==> config.mk <==
export PLATFORM = asap7
export DESIGN_NAME = vga_timing_gen
export DESIGN_NICKNAME = d
export VERILOG_FILES = /design/src/rtl/vga_pkg.sv /design/src/rtl/vga_axis_cnt.sv /design/src/rtl/vga_timing_gen.sv
export SDC_FILE = /design/constraint.sdc
export NUM_CORES = 1
export LEC_CHECK = 0
export BUFFER_PORTS_ARGS = -buffer_cell BUFx2_ASAP7_75t_R
export CORE_MARGIN = 0.5
export CORE_UTILIZATION = 55
export CORNER = WC
export CTS_CLUSTER_DIAMETER = 40
export DETAILED_ROUTE_END_ITERATION = 8
export PLACE_DENSITY_LB_ADDON = 0.2
export SLEW_MARGIN = 25
export SYNTH_ARGS = -nofsm -noshare
export SYNTH_HDL_FRONTEND = slang
export SYNTH_SLANG_ARGS = --single-unit
==> constraint.sdc <==
# times in ps, capacitances in fF
create_clock -name clk -period 610 [get_ports clk]
set_input_delay 0 -clock clk [delete_from_list [all_inputs] [get_ports clk]]
set_output_delay 0 -clock clk [all_outputs]
set_load 5 [all_outputs]
==> src/rtl/vga_pkg.sv <==
// Shared VGA timing constants, polarity encoding and axis-decode helpers.
// Covers 640x480@60 (generator defaults) and 800x600@60.
package vga_pkg;

  localparam int POL_ACTIVE_LOW  = 0;
  localparam int POL_ACTIVE_HIGH = 1;

  // 640x480@60, 25.175 MHz pixel clock, 800x525 total
  localparam int VGA640_H_ACTIVE = 640;
  localparam int VGA640_H_FP     = 16;
  localparam int VGA640_H_SYNC   = 96;
  localparam int VGA640_H_BP     = 48;
  localparam int VGA640_V_ACTIVE = 480;
  localparam int VGA640_V_FP     = 10;
  localparam int VGA640_V_SYNC   = 2;
  localparam int VGA640_V_BP     = 33;
  localparam int VGA640_H_POL    = POL_ACTIVE_LOW;
  localparam int VGA640_V_POL    = POL_ACTIVE_LOW;

  // 800x600@60, 40 MHz pixel clock, 1056x628 total
  localparam int SVGA800_H_ACTIVE = 800;
  localparam int SVGA800_H_FP     = 40;
  localparam int SVGA800_H_SYNC   = 128;
  localparam int SVGA800_H_BP     = 88;
  localparam int SVGA800_V_ACTIVE = 600;
  localparam int SVGA800_V_FP     = 1;
  localparam int SVGA800_V_SYNC   = 4;
  localparam int SVGA800_V_BP     = 23;
  localparam int SVGA800_H_POL    = POL_ACTIVE_HIGH;
  localparam int SVGA800_V_POL    = POL_ACTIVE_HIGH;

  typedef enum logic [1:0] {
    AXIS_ACTIVE,
    AXIS_FP,
    AXIS_SYNC,
    AXIS_BP
  } axis_region_e;

  // Back porch is whatever lies past the sync pulse, so it needs no bound here.
  function automatic axis_region_e axis_region(input int unsigned pos,
                                               input int unsigned active,
                                               input int unsigned fp,
                                               input int unsigned sync);
    if (pos < active) begin
      return AXIS_ACTIVE;
    end else if (pos < active + fp) begin
      return AXIS_FP;
    end else if (pos < active + fp + sync) begin
      return AXIS_SYNC;
    end
    return AXIS_BP;
  endfunction

  function automatic int unsigned max2(input int unsigned a, input int unsigned b);
    return (a > b) ? a : b;
  endfunction

  function automatic bit width_fits(input int unsigned cw, input int unsigned total);
    longint unsigned lim;
    lim = longint'(1) << cw;
    return lim >= longint'(total);
  endfunction

endpackage

==> src/rtl/vga_axis_cnt.sv <==
// Single raster axis: wrapping position counter with registered sync/blank
// decoded from the next-state count so they line up with the count output.
module vga_axis_cnt
  import vga_pkg::*;
#(
  parameter int ACTIVE = 640,
  parameter int FP     = 16,
  parameter int SYNC   = 96,
  parameter int BP     = 48,
  parameter int POL    = 0,
  parameter int CW     = 11
) (
  input  logic          clk,
  input  logic          rst_n,
  input  logic          adv_i,
  output logic [CW-1:0] count_o,
  output logic          sync_o,
  output logic          blnk_o,
  output logic          active_next_o,
  output logic          wrap_o
);

  localparam int TOTAL = ACTIVE + FP + SYNC + BP;
  localparam logic [CW-1:0] LAST = CW'(TOTAL - 1);
  localparam logic SYNC_ON = POL[0];

  if (ACTIVE < 1 || FP < 1 || SYNC < 1 || BP < 1) begin : g_len_check
    $error("vga_axis_cnt: ACTIVE, FP, SYNC and BP must all be at least 1");
  end
  if (!width_fits(CW, TOTAL)) begin : g_cw_check
    $error("vga_axis_cnt: CW too narrow for axis total %0d", TOTAL);
  end

  logic [CW-1:0] count_q, count_d;
  logic          sync_q, sync_d;
  logic          blnk_q, blnk_d;
  logic          at_last;
  axis_region_e  region_d;

  assign at_last = (count_q == LAST);
  assign wrap_o  = adv_i && at_last;

  always_comb begin
    count_d = count_q;
    if (adv_i) begin
      count_d = at_last ? '0 : count_q + CW'(1);
    end
    region_d = axis_region(int'(count_d), ACTIVE, FP, SYNC);
    sync_d   = (region_d == AXIS_SYNC) ? SYNC_ON : ~SYNC_ON;
    blnk_d   = (region_d != AXIS_ACTIVE);
  end

  assign active_next_o = ~blnk_d;

  // Reset parks on the last position (back porch), so the first advance
  // lands on position 0 and sync is inactive while held in reset.
  always_ff @(posedge clk or negedge rst_n) begin
    if (!rst_n) begin
      count_q <= LAST;
      sync_q  <= ~SYNC_ON;
      blnk_q  <= 1'b1;
    end else begin
      count_q <= count_d;
      sync_q  <= sync_d;
      blnk_q  <= blnk_d;
    end
  end

  assign count_o = count_q;
  assign sync_o  = sync_q;
  assign blnk_o  = blnk_q;

endmodule

==> src/rtl/vga_timing_gen.sv <==
// Parametrised VGA raster timing generator with pixel clock enable.
// Optional frame counter enabled by defining VGA_TIMING_FRAME_CNT_EN.
module vga_timing_gen
  import vga_pkg::*;
#(
  parameter int H_ACTIVE   = VGA640_H_ACTIVE,
  parameter int H_FP       = VGA640_H_FP,
  parameter int H_SYNC     = VGA640_H_SYNC,
  parameter int H_BP       = VGA640_H_BP,
  parameter int V_ACTIVE   = VGA640_V_ACTIVE,
  parameter int V_FP       = VGA640_V_FP,
  parameter int V_SYNC     = VGA640_V_SYNC,
  parameter int V_BP       = VGA640_V_BP,
  parameter int H_SYNC_POL = VGA640_H_POL,
  parameter int V_SYNC_POL = VGA640_V_POL,
  parameter int CW         = 11,
  parameter int FRAME_W    = 8
) (
  input  logic               clk,
  input  logic               rst_n,
  input  logic               ce,
  output logic [CW-1:0]      hcount,
  output logic [CW-1:0]      vcount,
  output logic               hsync,
  output logic               vsync,
  output logic               hblnk,
  output logic               vblnk,
  output logic               de,
  output logic               line_start,
  output logic               frame_start,
  output logic [FRAME_W-1:0] frame_cnt
);

  localparam int H_TOTAL = H_ACTIVE + H_FP + H_SYNC + H_BP;
  localparam int V_TOTAL = V_ACTIVE + V_FP + V_SYNC + V_BP;

  if (!width_fits(CW, max2(H_TOTAL, V_TOTAL))) begin : g_cw_check
    $error("vga_timing_gen: CW=%0d cannot hold max(%0d, %0d)", CW, H_TOTAL, V_TOTAL);
  end
  if (FRAME_W < 1) begin : g_fw_check
    $error("vga_timing_gen: FRAME_W must be at least 1");
  end

  logic h_wrap, v_wrap, v_adv;
  logic h_active_d, v_active_d;

  assign v_adv = ce && h_wrap;

  vga_axis_cnt #(
    .ACTIVE(H_ACTIVE), .FP(H_FP), .SYNC(H_SYNC), .BP(H_BP),
    .POL(H_SYNC_POL), .CW(CW)
  ) u_h_axis (
    .clk          (clk),
    .rst_n        (rst_n),
    .adv_i        (ce),
    .count_o      (hcount),
    .sync_o       (hsync),
    .blnk_o       (hblnk),
    .active_next_o(h_active_d),
    .wrap_o       (h_wrap)
  );

  vga_axis_cnt #(
    .ACTIVE(V_ACTIVE), .FP(V_FP), .SYNC(V_SYNC), .BP(V_BP),
    .POL(V_SYNC_POL), .CW(CW)
  ) u_v_axis (
    .clk          (clk),
    .rst_n        (rst_n),
    .adv_i        (v_adv),
    .count_o      (vcount),
    .sync_o       (vsync),
    .blnk_o       (vblnk),
    .active_next_o(v_active_d),
    .wrap_o       (v_wrap)
  );

  logic de_q, de_d;
  logic line_start_q, line_start_d;
  logic frame_start_q, frame_start_d;

  // h_wrap already carries ce, and v_wrap only fires on a line wrap, so the
  // strobes drop on the very next edge even when ce is low.
  always_comb begin
    de_d          = h_active_d && v_active_d;
    line_start_d  = h_wrap;
    frame_start_d = v_wrap;
  end

  always_ff @(posedge clk or negedge rst_n) begin
    if (!rst_n) begin
      de_q          <= 1'b0;
      line_start_q  <= 1'b0;
      frame_start_q <= 1'b0;
    end else begin
      de_q          <= de_d;
      line_start_q  <= line_start_d;
      frame_start_q <= frame_start_d;
    end
  end

  assign de          = de_q;
  assign line_start  = line_start_q;
  assign frame_start = frame_start_q;

`ifdef VGA_TIMING_FRAME_CNT_EN
  logic [FRAME_W-1:0] frame_cnt_q, frame_cnt_d;

  // Starts at all ones so the first frame after reset reads 0.
  always_comb begin
    frame_cnt_d = frame_cnt_q;
    if (v_wrap) begin
      frame_cnt_d = frame_cnt_q + FRAME_W'(1);
    end
  end

  always_ff @(posedge clk or negedge rst_n) begin
    if (!rst_n) begin
      frame_cnt_q <= '1;
    end else begin
      frame_cnt_q <= frame_cnt_d;
    end
  end

  assign frame_cnt = frame_cnt_q;
`else
  assign frame_cnt = '0;
`endif

endmodule
==> flow_summary.yaml, run 1 <==
outcome:
  outcome: "completed"
cells_and_area:
  areaGrowthSynthToFinish_pct: 23.0
  insertedDiodeCount: 0
  fillCellCount: 220
  final_nets: 237
  layout-drive-gt1-share_pct: 33.8
  postLayoutCellArea_um2: 28.7
grt:
  grt_pass1_vias: 1583
  grt_pass1_wl_um: 673
  gr-usage-all-layers_pct: 9.28
  grt-ovfl-total: 0
  grt_max_degree: 16
drt:
  vias_per_cell: 5.88
  wirelength_um: 390
  postRouteAntennaNets: 0
  post-route-drc-count: 0
  wl_per_cell_um: 1.39
  drtIter0Drc: 31
  dr.pass1.iters: 3
  dr_total_vias: 1645
clocking:
  cts_hold_buffers: 6
  clock_sinks: 29
  cts_tree: "done"
  root_buffer: "BUFx2"
  numCtsBuffers: 5
  path_clk_slew_ps: 40
  clock_latency_ps: 71
  cts_buffer_depth: 2
  cts_resized: 0
  h-tree-depth: 2
  post-cts-setup-buffers: 0
sta:
  drv_slew: 0
  rsz0062_at_grt: "no"
  maxSlewHeadroom_pct: 57.4
  fin_crit_ps: 533
  fin_crit_sh_pct: 87.4
  finalHoldViolCount: 0
  final-setup-viol-count: 0
  worst_slew_pin_slew_ps: 136
  finalSetupTns_ps: 0
  max_clock_freq_mhz: 1880
  finalClockSkew_ps: 6.72
worst_setup_path:
  worstSetupStartpoint: "u_h_axis.count_o[4]$_DFF_PN1_"
  critPathMaxStageDelay_ps: 118
  start_kind: "flip-flop"
  rr_endpoint: "de$_DFF_PN0_"
  required_ps: 651
  slowest_stage: "DFFASRHQNx1"
  crit_cells: 6
  worstPathArrival_ps: 574
  crit_buf_inv: 0
  rrSetupSlack_ps: 77
  rr_worst_depth: 6
  critPathCaptureType: "flip-flop"
  crit_type: "flip-flop to flip-flop"
  rr_startpoint: "u_h_axis.count_o[4]$_DFF_PN1_"
  critPathMaxFanout: 9
  endpoint: "de$_DFF_PN0_"
  cpLargestDelayFamily: "simple AND/OR/NAND/NOR gates"
  crit_chain: "OR2x2 > OR5x1 > OR2x2 > OR5x1 > AO221x1 > AOI21x1"
floorplanning:
  dieHeight_um: 7.52
  dieArea_um2: 56.5
  io_pins: 40
  rows: 23
  start_util_pct: 58.6
  core_um2: 39.9
  die_w_um: 7.52
yosys:
  synthesis.instances: 165
  syn-mean-instance-area_um2: 0.142
  ys_seq_elements: 29
  synth.distinct_cells: 30
  ys.warnings.count: 1
  ys_seq_area_share_pct: 47.0
  synth_ff_type: "DFFASRHQNx1"
  synth-async-reset-ratio_pct: 100
  synth_area_um2: 23.4
job:
  cap_viol_max_count: 0
place:
  port_buffers: 31
  placed_cell_area_um2: 27.7
  place_congestion: 0.504
  dp_hpwl_um: 308
power:
  cellPowerDensity_nw_per_um2: 5790
  max-vdd-ir-drop_v: 0.00150
  p_total_uw: 167
  p_leak_uw: 0.242
worst_hold_path:
  hold_path_class: "input port to flip-flop"
[synth_stat cells (4+ instances only)]
cell type,number,area share (%)
AND5x1,4,2.0
NAND2x1,4,1.5
OR5x1,6,3.0
OR3x1,10,3.7
BUFx2,8,2.5
AND2x2,9,3.4
DFFASRHQNx1,29,47
INVx1,35,6.6
OR2x2,4,1.5
XNOR2x2,16,11
NOR2x1,5,1.9
OR4x1,6,2.6
[sequential cells by signal, indices dropped and copies added (netlist names)]
signal and count:
line_start 1, u_v_axis.count_o 11, u_h_axis.sync_o 1, de 1, u_h_axis.blnk_o 1, u_v_axis.sync_o 1
frame_start 1, u_v_axis.blnk_o 1, u_h_axis.count_o 11
[where the power goes]
| group | total [µW] | switching [µW] | internal [µW] |
|---|---|---|---|
| clock network | 25.3 | 13.3 | 12.0 |
| registers | 66.8 | 13.1 | 53.7 |
| logic | 74.4 | 42.8 | 31.4 |
[layout by cell type (no fill, tap or decap), types with 4 or more instances in the layout]
cell | netlist | routed
OR4x1 | 6 | 6
AND5x1 | 4 | 4
DFFASRHQNx1 | 29 | 29
AND2x2 | 9 | 9
OR2x2 | 4 | 4
XNOR2x2 | 16 | 16
NOR2x1 | 5 | 5
OR3x1 | 10 | 10
INVx1 | 35 | 35
OR5x1 | 6 | 6
TIELOx1 | 1 | 8
TIEHIx1 | 1 | 29
BUFx2 | 8 | 43
NAND2x1 | 4 | 4
[metrics by stage]
stage	util (%)	instances	worst slack, ps	hold WS (ps)
6_report	72.0	280	76.7	16.1
2_1_floorplan	-	200	88.9	-42.8
5_1_grt	72.0	280	64.3	14.1
3_3_place_gp	69.4	267	91.6	48.2
4_1_cts	72.0	280	78.4	14.6
3_5_place_dp	69.4	267	87.1	49.9
[worst reg2reg max path, stage by stage (launching register included)]
cell,delay [ps]
DFFASRHQNx1,118
OR2x2,48
OR5x1,109
OR2x2,62
OR5x1,84
AO221x1,60
AOI21x1,21
[cells by family after synthesis]
group / synth area share (%)
XOR/XNOR: 11.7
AO/OA/AOI/OAI: 7.30
AND/OR/NAND/NOR: 23.3
flip-flops: 47.0
buffers and inverters: 10.3
other: 0.374
[worst min path at each step]
stage	startpoint	end	cells after the start
detailed placement	rst_n	u_h_axis.count_o[10]$_DFF_PN0_	1
finish	ce	u_h_axis.count_o[1]$_DFFE_PN1P_	4
global route	ce	u_h_axis.count_o[1]$_DFFE_PN1P_	4
CTS	ce	u_h_axis.count_o[1]$_DFFE_PN1P_	4
global placement	rst_n	u_h_axis.count_o[10]$_DFF_PN0_	1
floorplan	rst_n	u_h_axis.blnk_o$_DFF_PN1_	0
[routing by layer]
metal / wire (µm) / part of all wire [%] / global-route usage [%]
M7: 0 / 0 / 0
M6: 0 / 0 / 0
M5: 19 / 4.9 / 4.23
M4: 42 / 11 / 3.22
M3: 202 / 52 / 19.2
M2: 126 / 32 / 19.0
[cell type report]
cell class | instances | area, µm² | share of cell area [%]
tie cells | 37 | 1.62 | 5.63
repair buffers | 37 | 2.70 | 9.39
flip-flops and latches | 29 | 11.0 | 38.3
inverters | 36 | 1.59 | 5.53
multi-input cells | 88 | 9.89 | 34.4
clock buffers | 7 | 0.612 | 2.13
well taps | 46 | 1.34 | 4.67
Power figures use the tool's default switching activity.
==> inputs of run 2 (changes only) <==
--- a/config.mk
+++ b/config.mk
@@ -6,7 +6,6 @@
 export NUM_CORES = 1
 export LEC_CHECK = 0
 export BUFFER_PORTS_ARGS = -buffer_cell BUFx2_ASAP7_75t_R
-export CORE_MARGIN = 0.5
 export CORE_UTILIZATION = 55
 export CORNER = WC
 export CTS_CLUSTER_DIAMETER = 40
==> run 2 against run 1 <==
Sequential share of layout area decreased by 0.31 points. Cell count rose by 0.36%. Combinational power barely moved. Global-route usage decreased by 1.5 points. Worst hold slack worse by 4.7 ps. Clock skew increased by 0.39 ps. Count of clock-buffer cells in the layout increased by 1. Critical endpoint unchanged. Largest power group unchanged.
==> flow_summary.yaml, run 2 (synthesis results as in run 1) <==
outcome:
  outcome: "completed"
floorplanning:
  dieArea_um2: 72.6
  start_util_pct: 58.1
  core_um2: 40.2
  die_w_um: 8.52
  dieHeight_um: 8.52
  io_pins: 40
  rows: 23
sta:
  finalSetupTns_ps: 0
  rsz0062_at_grt: "no"
  worst_slew_pin_slew_ps: 135
  drv_slew: 0
  maxSlewHeadroom_pct: 57.9
  finalClockSkew_ps: 7.11
  final-setup-viol-count: 0
  whs_ps: 11.4
  finalHoldViolCount: 0
  fin_crit_sh_pct: 87.9
  fin_crit_ps: 536
  max_clock_freq_mhz: 1860
worst_setup_path:
  required_ps: 655
  slowest_stage: "DFFASRHQNx1"
  cpLargestDelayFamily: "simple AND/OR/NAND/NOR gates"
  start_kind: "flip-flop"
  worstPathArrival_ps: 581
  crit_chain: "OR2x2 > OR5x1 > OR2x2 > OR5x1 > AO221x1 > AOI21x1"
  crit_type: "flip-flop to flip-flop"
  critPathMaxStageDelay_ps: 121
  critPathCaptureType: "flip-flop"
  critPathMaxFanout: 9
  crit_buf_inv: 0
place:
  place_congestion: 0.517
  port_buffers: 31
  dp_cells: 267
  dp_hpwl_um: 320
grt:
  grt_pass1_wl_um: 684
  grt_pass1_vias: 1522
  grt_max_degree: 16
  gr-usage-all-layers_pct: 7.74
  grt-ovfl-total: 0
clocking:
  path_clk_slew_ps: 43
  cts_resized: 0
  cts_tree: "done"
  numCtsBuffers: 5
  cts_hold_buffers: 6
  clock_sinks: 29
  post-cts-setup-buffers: 0
  root_buffer: "BUFx2"
  cts_buffer_depth: 2
  h-tree-depth: 2
  clock_latency_ps: 74
power:
  pwr-share-clk_pct: 18.8
  cellPowerDensity_nw_per_um2: 6020
  max-vdd-ir-drop_v: 0.00152
  p_sw_share_pct: 40.6
  p_leak_uw: 0.247
  internal-power_uw: 103
  seq_power_share_pct: 38.6
  p_switching_uw: 70.8
  pwr-share-comb_pct: 42.6
cells_and_area:
  layout-drive-gt1-share_pct: 34.0
  layout_commonest_cell: "BUFx2"
  areaGrowthSynthToFinish_pct: 24.0
  layout_common_cells: "BUFx2, INVx1, DFFASRHQNx1, TIEHIx1, XNOR2x2"
  final_core_utilization_pct: 72.0
  final_nets: 237
  fin_cells: 281
  insertedDiodeCount: 0
drt:
  dr.pass1.iters: 2
  vias_per_cell: 5.83
  drtIter0Drc: 34
  postRouteAntennaNets: 0
  dr_total_vias: 1639
  post-route-drc-count: 0
  wl_per_cell_um: 1.50
  wirelength_um: 421
job:
  cap_viol_max_count: 0
worst_hold_path:
  hold_path_class: "input port to flip-flop"
[run 2: cell types whose count changed in the layout (fill, tap and decap cells not counted)]
cell / before / now
BUFx8: 1 / 0
BUFx10: 0 / 2
[run 2: power groups by stage]
stage,Sequential (µW),Clock [µW],Combinational (µW)
CTS,67.0,33.2,74.8
global route,68.2,34.4,77.4
floorplan,65.9,0,59.2
global placement,67.5,0,73.3
finish,67.3,32.8,74.4
detailed placement,68.0,0,73.8
[run 2: per-layer routing]
layer | vias up | wire (µm) | GRT usage, %
M7 | - | 0 | 0
M6 | 0 | 0 | 0
M5 | 0 | 17 | 3.00
M4 | 24 | 53 | 3.99
M3 | 109 | 214 | 15.3
M2 | 875 | 135 | 15.8
M1 | 631 | - | -
[run 2: path summary, 6_finish.rpt]
path	start	end	slack [ps]	depth (start not counted)
worst max-delay path	u_h_axis.count_o[4]$_DFF_PN1_	de$_DFF_PN0_	74	6
worst min-delay path	ce	u_h_axis.count_o[1]$_DFFE_PN1P_	11	4
worst max register to register	u_h_axis.count_o[4]$_DFF_PN1_	de$_DFF_PN0_	74	6
worst min register to register	u_v_axis.count_o[0]$_DFFE_PN0P_	u_v_axis.count_o[0]$_DFFE_PN0P_	110	1
max in group asynchronous	rst_n	u_v_axis.count_o[1]$_DFF_PN0_	468	5
min in group asynchronous	rst_n	u_h_axis.count_o[3]$_DFFE_PN1P_	18	4
[run 2: stage by stage]
step / instance area, µm² / setup WS [ps] / total power (µW)
6_report: 29.0 / 73.7 / 175
5_1_grt: 29.0 / 62.2 / 180
4_1_cts: 29.0 / 76.8 / 175
3_5_place_dp: 27.7 / 86.3 / 142
3_3_place_gp: 27.7 / 91.6 / 141
2_1_floorplan: 24.9 / 88.9 / 125
[run 2: worst min-delay path, stage by stage]
cell	delay [ps]
BUFx2	23
BUFx2	33
AO21x1	31
AND2x2	27
[run 2: final cells by class]
cell class,count,area [µm²]
Inverter,36,1.59
Clock buffer,8,0.846
Fill cell,237,11.3
Sequential cell,29,11.0
Tap cell,46,1.34
Multi-Input combinational cell,88,9.89
Timing Repair Buffer,37,2.70
Tie cell,37,1.62
==> inputs of run 3 (changes only) <==
--- a/config.mk
+++ b/config.mk
@@ -5,9 +5,10 @@
 export SDC_FILE = /design/constraint.sdc
 export NUM_CORES = 1
 export LEC_CHECK = 0
-export BUFFER_PORTS_ARGS = -buffer_cell BUFx2_ASAP7_75t_R
-export CORE_UTILIZATION = 55
+export BUFFER_PORTS_ARGS = -buffer_cell BUFx4_ASAP7_75t_R
+export CORE_UTILIZATION = 56
 export CORNER = WC
+export CTS_BUF_LIST = BUFx8_ASAP7_75t_R
 export CTS_CLUSTER_DIAMETER = 40
 export DETAILED_ROUTE_END_ITERATION = 8
 export PLACE_DENSITY_LB_ADDON = 0.2
==> run 3 against run 2 <==
Routed wire length fell by 4.3%. Count of clock-buffer cells in the layout down 2. Global-route usage is 0.062 points lower. Largest cell class unchanged. Cell count shrank 1.4%. Non-clock buffer count decreased by 3. Clock skew shrank 4.2 ps. Worst hold slack better by 8.9 ps.
==> flow_summary.yaml, run 3 (synthesis results as in run 1) <==
outcome:
  outcome: "completed"
place:
  port_buffers: 31
  place_congestion: 0.503
  dp_hpwl_um: 326
  dp_cells: 267
worst_setup_path:
  crit_buf_inv: 0
  start_kind: "flip-flop"
  cpLargestDelayFamily: "simple AND/OR/NAND/NOR gates"
  rr_worst_depth: 6
  crit_chain: "OR2x2 > OR5x1 > OR2x2 > OR5x1 > AO221x1 > AOI21x1"
  critPathCaptureType: "flip-flop"
  required_ps: 643
  crit_type: "flip-flop to flip-flop"
  critPathMaxFanout: 9
  rrSetupSlack_ps: 82
  slowest_stage: "DFFASRHQNx1"
  rr_startpoint: "u_h_axis.count_o[4]$_DFF_PN1_"
  rr_endpoint: "de$_DFF_PN0_"
  crit_cells: 6
  critPathMaxStageDelay_ps: 111
  worstPathArrival_ps: 561
drt:
  wl_per_cell_um: 1.45
  postRouteAntennaNets: 0
  m2_length_um: 130
  wl_m3_um: 209
  drtIter0Drc: 31
  dr_total_vias: 1613
  vias_per_cell: 5.82
  dr.pass1.iters: 4
  m4_length_um: 49
  wirelength_um: 403
  post-route-drc-count: 0
cells_and_area:
  layout_commonest_cell: "INVx1"
  layout-drive-gt1-share_pct: 32.5
  areaGrowthSynthToFinish_pct: 27.9
  fin_cells: 277
  layout_common_cells: "INVx1, BUFx4, DFFASRHQNx1, TIEHIx1, XNOR2x2"
  insertedDiodeCount: 0
  final_core_utilization_pct: 74.9
  final_nets: 234
job:
  cap_viol_max_count: 0
floorplanning:
  io_pins: 40
  dieArea_um2: 71.6
  rows: 23
  core_um2: 39.9
  dieHeight_um: 8.46
  start_util_pct: 58.6
  die_w_um: 8.46
grt:
  grt_pass1_vias: 1510
  grt-ovfl-total: 0
  grt_max_degree: 30
  grt_pass1_wl_um: 678
  gr-usage-all-layers_pct: 7.67
worst_hold_path:
  hold_depth: 3
  hold_path_class: "input port to flip-flop"
  min_to: "u_h_axis.count_o[0]$_DFFE_PN1P_"
  holdCritStartpoint: "ce"
sta:
  maxSlewHeadroom_pct: 32.4
  max_clock_freq_mhz: 1900
  drv_slew: 0
  finalClockSkew_ps: 2.92
  rsz0062_at_grt: "no"
  finalHoldViolCount: 0
  final-setup-viol-count: 0
  fin_crit_ps: 528
  fin_crit_sh_pct: 86.5
  worst_slew_pin_slew_ps: 216
  finalSetupTns_ps: 0
clocking:
  cts_buffer_depth: 2
  numCtsBuffers: 5
  path_clk_slew_ps: 19
  cts_tree: "done"
  post-cts-setup-buffers: 0
  clock_latency_ps: 65
  root_buffer: "BUFx8"
  h-tree-depth: 2
  cts_resized: 0
  clock_sinks: 29
power:
  cellPowerDensity_nw_per_um2: 6290
  p_leak_uw: 0.276
  max-vdd-ir-drop_v: 0.00166
## run 3: metrics by stage
stage,hold slack [ps],power [µW],setup slack [ps],area (µm²)
after CTS,19.9,190,84.7,29.9
after detailed placement,30.1,149,86.6,28.6
after global routing,20.4,195,73.8,29.9
final,20.2,188,82.4,29.9
after global placement,29.4,147,91.7,28.6
after floorplan,-42.8,125,88.9,24.9
## run 3: how the worst max path moves through the flow
stage,start,endpoint,slack (ps)
global route,u_h_axis.count_o[4]$_DFF_PN1_,de$_DFF_PN0_,74
CTS,u_h_axis.count_o[4]$_DFF_PN1_,de$_DFF_PN0_,85
finish,u_h_axis.count_o[4]$_DFF_PN1_,de$_DFF_PN0_,82
floorplan,u_h_axis.count_o[4]$_DFF_PN1_,de$_DFF_PN0_,89
global placement,u_h_axis.count_o[4]$_DFF_PN1_,de$_DFF_PN0_,92
detailed placement,u_h_axis.count_o[4]$_DFF_PN1_,de$_DFF_PN0_,87
## run 3: power breakdown
part	switching, µW	internal, µW	leakage [µW]
clock	14.2	26.2	0.0202
combinational	42.5	37.8	0.183
sequential	13.1	54.1	0.0727
## run 3: per-layer routing
layer  track usage [%]  part of all wire [%]
M6                   0                     0
M2                15.7                    32
M7                   0                     0
M4                3.60                    12
M3                15.4                    52
M5                3.15                   3.5
## run 3: tightest hold or removal path, stage by stage
cell and delay, ps:
BUFx2 23, BUFx4 41, XNOR2x2 42
## run 3: final cells by class
type                    count  area [µm²]
multi-input cells          88        9.89
flip-flops and latches     29        11.0
clock inverters             1      0.0437
clock buffers               6        1.05
fillers                   218        10.0
tie cells                  37        1.62
repair buffers             34        3.38
well taps                  46        1.34
inverters                  36        1.59
## run 3: repair_timing
item / 4_1_cts / 5_1_grt
endpoints found under the hold margin: 30 / 0
hold buffers: 3 / 0
setup endpoints to repair: 0 / 0
